File: src/rtl/input_event_player_if.sv
// Trace-entry stream from an upstream source (trace ROM reader, host bridge)
// into the event player. Each transfer carries one (delay, value) pair and
// completes when s_valid and s_ready are both high at a rising clock edge.
interface input_event_player_if #(
    parameter int DATA_W  = 64,
    parameter int DELAY_W = 32
);
    logic                      s_valid;
    logic                      s_ready;
    logic        [DELAY_W-1:0] s_delay;
    logic signed [DATA_W-1:0]  s_data;

    // Upstream side: offers entries.
    modport master (
        output s_valid,
        output s_delay,
        output s_data,
        input  s_ready
    );

    // Player side: accepts entries.
    modport slave (
        input  s_valid,
        input  s_delay,
        input  s_data,
        output s_ready
    );
endinterface

File: src/rtl/input_event_player.sv
// Replays a queued trace of (delay, value) events onto a monitor input as
// single-cycle new_input_0 pulses with cycle-exact spacing. Entries arrive
// through a valid/ready port into a circular FIFO. A small FSM pops the head,
// counts out its delay, then emits one pulse before taking the next entry.
module input_event_player #(
    parameter int DATA_W  = 64,
    parameter int DELAY_W = 32,
    parameter int DEPTH   = 8
) (
    input  logic                       clk,
    input  logic                       rst,
    input  logic                       en,
    input_event_player_if.slave        s_if,
    output logic signed [DATA_W-1:0]   input_0,
    output logic                       new_input_0,
    output logic [$clog2(DEPTH):0]     count,
    output logic                       busy
);

    localparam int PTR_W = $clog2(DEPTH);
    localparam int CNT_W = PTR_W + 1;
    localparam logic [CNT_W-1:0] FULL_CNT = CNT_W'(DEPTH);

    typedef enum logic [1:0] {
        ST_IDLE,
        ST_WAIT,
        ST_EMIT
    } state_t;

    // FIFO storage and bookkeeping
    logic        [DELAY_W-1:0] r_mem_delay [DEPTH];
    logic signed [DATA_W-1:0]  r_mem_data  [DEPTH];
    logic        [PTR_W-1:0]   r_wr_ptr;
    logic        [PTR_W-1:0]   r_rd_ptr;
    logic        [CNT_W-1:0]   r_count;

    // Playback state
    state_t                    r_state;
    logic        [DELAY_W-1:0] r_cnt;
    logic signed [DATA_W-1:0]  r_data;
    logic signed [DATA_W-1:0]  r_input_0;
    logic                      r_new_input_0;

    logic                      w_push;
    logic                      w_pop;
    logic                      w_not_empty;

    assign w_not_empty = (r_count != '0);

    // Full is judged on the registered count, so a pop during a full cycle
    // only frees the slot from the following cycle onward.
    assign s_if.s_ready = (r_count != FULL_CNT);
    assign w_push       = s_if.s_valid && s_if.s_ready;

    // The head leaves the FIFO only when the FSM is ready for a new event.
    // There is no bypass: a freshly written entry is visible one edge later.
    assign w_pop = en && w_not_empty && ((r_state == ST_IDLE) || (r_state == ST_EMIT));

    assign input_0     = r_input_0;
    assign new_input_0 = r_new_input_0;
    assign count       = r_count;
    assign busy        = (r_state != ST_IDLE) || w_not_empty;

    // Write accepted entries into the slot under the write pointer.
    // NOTE: the storage array carries no reset; the pointers and count alone
    // decide which slots hold live entries, so stale contents are never read.
    always_ff @(posedge clk) begin
        if (w_push) begin
            r_mem_delay[r_wr_ptr] <= s_if.s_delay;
            r_mem_data[r_wr_ptr]  <= s_if.s_data;
        end
    end

    // Advance the wrapping pointers and keep the occupancy count in step.
    // NOTE: every register here uses <= so all updates read pre-edge values,
    // which is what lets a push and a pop in one cycle cancel cleanly.
    always_ff @(posedge clk or posedge rst) begin
        if (rst) begin
            r_wr_ptr <= '0;
            r_rd_ptr <= '0;
            r_count  <= '0;
        end else begin
            if (w_push) begin
                r_wr_ptr <= r_wr_ptr + PTR_W'(1);
            end
            if (w_pop) begin
                r_rd_ptr <= r_rd_ptr + PTR_W'(1);
            end
            if (w_push && !w_pop) begin
                r_count <= r_count + CNT_W'(1);
            end else if (!w_push && w_pop) begin
                r_count <= r_count - CNT_W'(1);
            end
        end
    end

    // Playback FSM: pop, count the delay down, emit one pulse; en freezes it.
    always_ff @(posedge clk or posedge rst) begin
        if (rst) begin
            r_state       <= ST_IDLE;
            r_cnt         <= '0;
            r_data        <= '0;
            r_input_0     <= '0;
            r_new_input_0 <= 1'b0;
        end else if (en) begin
            case (r_state)
                ST_IDLE: begin
                    if (w_pop) begin
                        r_cnt   <= r_mem_delay[r_rd_ptr];
                        r_data  <= r_mem_data[r_rd_ptr];
                        r_state <= ST_WAIT;
                    end
                end
                ST_WAIT: begin
                    if (r_cnt == '0) begin
                        r_new_input_0 <= 1'b1;
                        r_input_0     <= r_data;
                        r_state       <= ST_EMIT;
                    end else begin
                        r_cnt <= r_cnt - DELAY_W'(1);
                    end
                end
                ST_EMIT: begin
                    r_new_input_0 <= 1'b0;
                    r_input_0     <= '0;
                    if (w_pop) begin
                        r_cnt   <= r_mem_delay[r_rd_ptr];
                        r_data  <= r_mem_data[r_rd_ptr];
                        r_state <= ST_WAIT;
                    end else begin
                        r_state <= ST_IDLE;
                    end
                end
                default: begin
                    r_state <= ST_IDLE;
                end
            endcase
        end
    end

endmodule

File: src/flat_wrapper.sv
// flat-port wrapper written by rule: the top's interface ports become plain ports
module input_event_player_flat 
#(
    parameter int DATA_W  = 64,
    parameter int DELAY_W = 32,
    parameter int DEPTH   = 8
)
  (clk, rst, en, input_0, new_input_0, count, busy, s_if_s_valid, s_if_s_delay, s_if_s_data, s_if_s_ready);
  input_event_player_if #(.DATA_W(DATA_W), .DELAY_W(DELAY_W)) s_if_i ();
  input  logic clk;
  input  logic rst;
  input  logic en;
  output logic signed [DATA_W-1:0] input_0;
  output logic new_input_0;
  output logic [$clog2(DEPTH):0] count;
  output logic busy;
  input wire logic [$bits(s_if_i.s_valid)-1:0] s_if_s_valid;
  input wire logic [$bits(s_if_i.s_delay)-1:0] s_if_s_delay;
  input wire logic [$bits(s_if_i.s_data)-1:0] s_if_s_data;
  output wire logic [$bits(s_if_i.s_ready)-1:0] s_if_s_ready;
  assign s_if_i.s_valid = s_if_s_valid;
  assign s_if_i.s_delay = s_if_s_delay;
  assign s_if_i.s_data = s_if_s_data;
  assign s_if_s_ready = s_if_i.s_ready;
  input_event_player #(.DATA_W(DATA_W), .DELAY_W(DELAY_W), .DEPTH(DEPTH)) u_core (.clk(clk), .rst(rst), .en(en), .s_if(s_if_i), .input_0(input_0), .new_input_0(new_input_0), .count(count), .busy(busy));
endmodule
File: config.mk
export PLATFORM = ihp-sg13g2
export DESIGN_NAME = input_event_player_flat
export DESIGN_NICKNAME = d
export VERILOG_FILES = /design/src/rtl/input_event_player_if.sv /design/src/rtl/input_event_player.sv /design/src/flat_wrapper.sv
export SDC_FILE = /design/constraint.sdc
export NUM_CORES = 1
export LEC_CHECK = 0
export BUFFER_PORTS_ARGS = -buffer_cell sg13g2_buf_1
export CAP_MARGIN = 15
export CORE_ASPECT_RATIO = 1.1
export CORE_MARGIN = 35
export CORE_UTILIZATION = 55
export CTS_CLUSTER_SIZE = 5
export DETAILED_ROUTE_END_ITERATION = 12
export GPL_TIMING_DRIVEN = 0
export PLACE_DENSITY = 0.85
export SLEW_MARGIN = 15
export SYNTH_ARGS = -nofsm -noshare
export SYNTH_HDL_FRONTEND = slang
export SYNTH_SLANG_ARGS = --single-unit
File: constraint.sdc
create_clock -name clk -period 3.2 [get_ports clk]
set_clock_uncertainty 0.1 [all_clocks]
set_input_delay 0.16 -clock clk [delete_from_list [all_inputs] [get_ports clk]]
set_output_delay 0.16 -clock clk [all_outputs]
set_load 0.01 [all_outputs]
==> impl_metrics.env, run 1 <==
export IMPL_status="complete, but fails checks"
export IMPL_violations="max-fanout violations"
export IMPL_clock_fmax_ghz=0.3493
export IMPL_final_common_cell="dfrbpq_1"
export IMPL_period_needed_ns=2.863
export IMPL_end_kind="register"
export IMPL_fin_ws_ns=0.3374
export IMPL_synth_xor_area_share_pct=0.1696
export IMPL_cp_max_fo=8
export IMPL_firstDrtPassIters=5
export IMPL_die_area_mm2=0.1974
export IMPL_synth_area_mm2=0.07701
export IMPL_max_slew_margin_pct=72.72
export IMPL_final_seq_area_mm2=0.04610
export IMPL_cts_hold_buf=98
export IMPL_tritoncts="built"
export IMPL_synth_ff_type="dfrbpq_1"
export IMPL_num_fill_cells=5111
export IMPL_nWellTaps=0
export IMPL_via_per_inst=6.591
export IMPL_cts_root_buffer="buf_16"
export IMPL_cts_setup_buffers=0
export IMPL_dp_cells=3974
export IMPL_coreArea_mm2=0.1389
export IMPL_antenna_found_initial=0
export IMPL_clkTransAtPathRegs_ns=0.02
export IMPL_synth_cell_type_count=34
export IMPL_crit_type="reg2reg"
export IMPL_final_cells=4315
export IMPL_drc=0
export IMPL_insertion_delay_ns=0.41
export IMPL_cap_violations=0
export IMPL_critPathRequiredTime_ns=3.38
export IMPL_fin_tns_setup_ns=0
export IMPL_place_ws_ns=0.3776
export IMPL_rrSetupSlack_ns=0.34
export IMPL_die_h_um=462.5
export IMPL_grt_pass1_vias=29520
export IMPL_cts_max_level=5
export IMPL_report_final_slew_viol_count=0
export IMPL_cts_buffer_depth=4
export IMPL_worst_hold_path_endpoint="u_core.input_0[50]"
export IMPL_peakVddDrop_v=0.01615
export IMPL_ant_nets=0
export IMPL_hpwl_mm=121.5
export IMPL_clock_sinks=941
export IMPL_wl_mm=175.0
export IMPL_syn_inst=2919
export IMPL_dr_first_iter_drc_count=1917
export IMPL_drv_fanout=1
export IMPL_groute_usage_overall_pct=11.23
export IMPL_p_total_mw=53.56
export IMPL_final_nets=4412
export IMPL_cts_resized_gates=0
export IMPL_vias=28440
export IMPL_regToRegStartpoint="u_core.r_rd_ptr[1]"
export IMPL_tightest_slew_ns=0.6841
export IMPL_grt_max_degree=17
export IMPL_final_cell_mix="dfrbpq_1 (941), mux2_1 (792), tiehi (768)"
export IMPL_start_util_pct=55.46
export IMPL_row_count=103
export IMPL_hold_violations=0
export IMPL_yosys_warnings=1
export IMPL_multi_input_area_mm2=0.02718
export IMPL_yosysTopAreaCell="dfrbpq_1"
export IMPL_setup_worst_path_start_class="register"
export IMPL_synth_comb_area_leader="multiplexers"
export IMPL_layout_drive_gt1_share_pct=8.946
export IMPL_syn_to_final_growth_pct=26.26
export IMPL_rsz0062_at_grt="false"
export IMPL_setup_viol=0
export IMPL_power_density_mw_per_mm2=550.8
export IMPL_grt_first_pass_wirelength_mm=253.0
export IMPL_cts_made_buffers=238
export IMPL_place_congestion=0.5013
export IMPL_reg2reg_to="u_core.r_data[43]"
export IMPL_yosys_top_cells_area="dfrbpq_1 (60%), mux2_1 (19%), mux4_1 (9.5%), a21oi_1 (1.9%), buf_1 (1.7%)"
export IMPL_stdcell_area_mm2=0.09723
export IMPL_hp_class="reg2reg"
export IMPL_synth_compound_area_share_pct=3.849
export IMPL_ios=171
export IMPL_wire_per_inst_um=40.55
export IMPL_period_share_pct=89.46
export IMPL_placed_area_mm2=0.08467
export IMPL_yosys_area_top_type_share_pct=59.86
export IMPL_die_w_um=426.8
export IMPL_muxShareOfSynthArea_pct=28.11
export IMPL_worst_ep_arrival_time_ns=3.04
export IMPL_ys_seq_elements=941
export IMPL_p_leak_nw=3574
export IMPL_reg2reg_depth=10
export IMPL_synth_area_per_cell_um2=26.38
export IMPL_whs_path_depth=2
export IMPL_portBuffers=72
export IMPL_n_antenna_cell=0
export IMPL_synthSimpleGateAreaFrac_pct=3.159
export IMPL_worstHoldStart="u_core.r_data[50]"
export IMPL_yosysSeqAreaShare_pct=59.86
export IMPL_grt_overflow_total=0
## routing by layer
| layer | vias up | global-route usage, % | wire length (um) |
|---|---|---|---|
| Metal1 | 13570 | - | - |
| Metal2 | 13840 | 28.46 | 93660 |
| Metal3 | 1022 | 16.96 | 73090 |
| Metal4 | 10 | 0.6484 | 8099 |
| Metal5 | - | 0 | 109 |
## state kept, by name, indices dropped and copies added (netlist names)
| signal | cells |
|---|---|
| u_core.r_mem_data | 512 |
| u_core.new_input_0 | 1 |
| u_core.r_data | 64 |
| u_core.r_state | 2 |
| u_core.input_0 | 64 |
| u_core.r_wr_ptr | 3 |
| u_core.r_mem_delay | 256 |
| u_core.r_cnt | 32 |
| u_core.r_rd_ptr | 3 |
| u_core.count | 4 |
## metrics by stage
stage                     utilization [%]  hold WS [ns]
after floorplan                         -        0.1695
after global placement              59.85        0.1845
after detailed placement            60.98        0.1897
after CTS                           70.02        0.1949
after global routing                70.02        0.2042
final                               70.02        0.2000
## power breakdown
| part | total [mW] | switching (mW) | internal [mW] |
|---|---|---|---|
| Clock | 15.3 | 4.38 | 10.9 |
| Combinational | 12.7 | 5.36 | 7.29 |
| Sequential | 25.6 | 2.12 | 23.5 |
## area by class of cell
| class | count | area share (%) |
|---|---|---|
| Inverter | 83 | 0.4665 |
| Buffer | 321 | 3.370 |
| Timing Repair Buffer | 386 | 3.796 |
| Tie cell | 768 | 5.733 |
| Sequential cell | 941 | 47.41 |
| Clock buffer | 242 | 11.27 |
| Clock inverter | 1 | 0.005598 |
| Multi-Input combinational cell | 1573 | 27.95 |
## cells by family after synthesis
family / after synthesis
muxes: 983
DFF: 941
buffers and inverters: 404
AOI/OAI and AO/OA: 307
and+or+nand+nor: 274
xor gates and xnor gates: 9
other: 1
## how the worst max path moves through the flow
stage,slack (ns),cells past startpoint,to,start
6_report,0.34,10,u_core.r_data[43],u_core.r_rd_ptr[1]
3_5_place_dp,0.38,10,u_core.r_data[43],u_core.r_rd_ptr[1]
2_1_floorplan,1.24,1,u_core.count[0],rst
4_1_cts,0.32,10,u_core.r_data[46],u_core.r_rd_ptr[1]
3_3_place_gp,0.33,2,u_core.count[2],rst
5_1_grt,0.23,10,u_core.r_data[46],u_core.r_rd_ptr[1]
## synthesized netlist by cell type (all sizes together), types with 11 or more instances
| cell | count |
|---|---|
| nand4 | 11 |
| mux2 | 792 |
| nand3 | 23 |
| inv | 83 |
| nand2 | 24 |
| a22oi | 75 |
| mux4 | 191 |
| a21oi | 161 |
| nor2 | 81 |
| o21ai | 61 |
| dfrbpq | 941 |
| nor3 | 20 |
| nor2b | 70 |
| buf | 321 |
| nand2b | 18 |
## worst max-delay path: stages, from the launching register on
cell      delay [ns]
dfrbpq_1        0.17
buf_2           0.10
buf_2           0.14
buf_1           0.34
buf_1           0.34
buf_1           0.42
buf_1           0.28
buf_1           0.36
mux4_1          0.22
a21oi_1         0.17
a21oi_1         0.10
Note: power is estimated with default switching activity, not from simulation.
==> run 2: changes to the inputs <==
--- a/config.mk
+++ b/config.mk
@@ -9,12 +9,12 @@
 export CAP_MARGIN = 15
 export CORE_ASPECT_RATIO = 1.1
 export CORE_MARGIN = 35
-export CORE_UTILIZATION = 55
+export CORE_UTILIZATION = 50
 export CTS_CLUSTER_SIZE = 5
 export DETAILED_ROUTE_END_ITERATION = 12
 export GPL_TIMING_DRIVEN = 0
-export PLACE_DENSITY = 0.85
-export SLEW_MARGIN = 15
+export PLACE_DENSITY = 0.78
+export SLEW_MARGIN = 20
 export SYNTH_ARGS = -nofsm -noshare
 export SYNTH_HDL_FRONTEND = slang
 export SYNTH_SLANG_ARGS = --single-unit
==> run 2 against run 1 <==
Effect of this change: non-clock buffer count increased by 4; hold slack got worse by 0.011 ns; count of clock-buffer cells in the layout unchanged; the run still ends with max-fanout violations unresolved; flip-flop and latch count unchanged; largest cell class unchanged.
==> impl_metrics.env, run 2 (synthesis gave the netlist of run 1 again) <==
export IMPL_p_leak_nw=4361
export IMPL_cts_resized_gates=0
export IMPL_setup_viol=0
export IMPL_clock_fmax_ghz=0.3416
export IMPL_antenna_found_initial=2
export IMPL_cts_buffer_depth=4
export IMPL_groute_usage_overall_pct=9.808
export IMPL_final_cells=4322
export IMPL_final_util_pct=63.74
export IMPL_final_nets=4416
export IMPL_fin_tns_setup_ns=0
export IMPL_setup_worst_path_start_class="register"
export IMPL_layout_drive_gt1_share_pct=8.937
export IMPL_placed_area_mm2=0.08469
export IMPL_die_area_mm2=0.2139
export IMPL_insertion_delay_ns=0.42
export IMPL_cts_setup_buffers=0
export IMPL_place_congestion=0.5036
export IMPL_cts_max_level=5
export IMPL_die_w_um=444.2
export IMPL_tritoncts="built"
export IMPL_hpwl_mm=120.9
export IMPL_cts_made_buffers=238
export IMPL_dp_cells=3976
export IMPL_ios=171
export IMPL_grt_pass1_vias=28760
export IMPL_die_h_um=481.6
export IMPL_final_common_cell="dfrbpq_1"
export IMPL_drv_fanout=2
export IMPL_portBuffers=72
export IMPL_cts_root_buffer="buf_16"
export IMPL_power_density_mw_per_mm2=545.7
export IMPL_nWellTaps=0
export IMPL_grt_overflow_total=0
export IMPL_critPathRequiredTime_ns=3.38
export IMPL_grt_max_degree=17
export IMPL_top_regs="u_core.r_mem_data: 512 flops, u_core.r_mem_delay: 256 flops"
export IMPL_cap_violations=0
export IMPL_grt_first_pass_wirelength_mm=238.5
export IMPL_peakVddDrop_v=0.02506
export IMPL_hp_class="in2async"
export IMPL_syn_to_final_growth_pct=26.34
export IMPL_clkTransAtPathRegs_ns=0.02
export IMPL_cp_max_fo=11
export IMPL_via_per_inst=6.227
export IMPL_dr_first_iter_drc_count=1446
export IMPL_clock_sinks=941
export IMPL_largest_reg_flops=512
export IMPL_coreArea_mm2=0.1526
export IMPL_firstDrtPassIters=5
export IMPL_cts_hold_buf=100
export IMPL_violations="max-fanout violations"
export IMPL_tightest_slew_ns=0.6339
export IMPL_vias=26910
export IMPL_largest_register="u_core.r_mem_data"
export IMPL_drc=0
export IMPL_status="complete, but fails checks"
export IMPL_max_slew_margin_pct=74.72
export IMPL_wire_per_inst_um=38.08
export IMPL_row_count=108
export IMPL_crit_type="reg2reg"
export IMPL_final_cell_mix="dfrbpq_1 (941), mux2_1 (792), tiehi (768)"
export IMPL_report_final_slew_viol_count=0
export IMPL_period_share_pct=91.48
export IMPL_p_total_mw=53.09
export IMPL_period_needed_ns=2.927
export IMPL_start_util_pct=50.45
export IMPL_end_kind="register"
export IMPL_worst_ep_arrival_time_ns=3.11
export IMPL_rsz0062_at_grt="false"
export IMPL_ant_nets=0
export IMPL_hold_violations=0
export IMPL_wl_mm=164.6
export IMPL_stdcell_area_mm2=0.09730
## run 2: cell types whose count changed in the layout (fill, tap and decap cells not counted)
cell / previous run / this run
buf_1: 471 / 473
dlygate4sd3_1: 98 / 100
antennanp: 0 / 3
## run 2: where the power goes
group / total, mW / internal [mW] / switching [mW]
clock: 15.3 / 10.9 / 4.31
combinational: 12.4 / 7.29 / 5.14
sequential: 25.4 / 23.5 / 1.95
total: 53.1 / 41.7 / 11.4
## run 2: path summary, 6_finish.rpt
path                                          from  slack (ns)                 to  depth (start not counted)
worst max-delay path            u_core.r_rd_ptr[1]        0.27  u_core.r_data[47]                         10
worst min-delay path                           rst        0.19   u_core.r_data[3]                          3
worst max register to register  u_core.r_rd_ptr[1]        0.27  u_core.r_data[47]                         10
worst min register to register   u_core.r_data[26]        0.20  u_core.r_data[26]                          2
max in group asynchronous                      rst        1.60   u_core.r_cnt[20]                          7
min in group clk                 u_core.r_data[26]        0.20  u_core.r_data[26]                          2
## run 2: area by class of cell
type / count / area (um2)
Antenna cell: 3 / 16.33
Tie cell: 768 / 5574
Fill cell: 6524 / 55350
Multi-Input combinational cell: 1573 / 27180
Clock inverter: 1 / 5.443
Clock buffer: 242 / 10960
Inverter: 83 / 453.6
Sequential cell: 941 / 46100
Timing Repair Buffer: 390 / 3738
Buffer: 321 / 3277
## run 2: critical path, stage by stage, from the launching register on
cell      delay, ns
dfrbpq_1       0.17
buf_2          0.10
buf_2          0.15
buf_1          0.44
buf_1          0.35
buf_1          0.41
buf_1          0.29
buf_1          0.34
mux4_1         0.23
a21oi_1        0.11
a21oi_1        0.09
## run 2: layer usage
layer	routed length (um)	global-route usage (%)
Metal2	87370	24.09
Metal3	71920	15.63
Metal4	5183	0.3300
Metal5	100	0
## run 2: per-stage QoR
step,setup slack [ns],hold WS [ns]
2_1_floorplan,1.236,0.1695
3_3_place_gp,0.2774,0.1824
3_5_place_dp,0.2497,0.1897
4_1_cts,0.2511,0.1351
5_1_grt,0.1346,0.1564
6_report,0.2727,0.1894
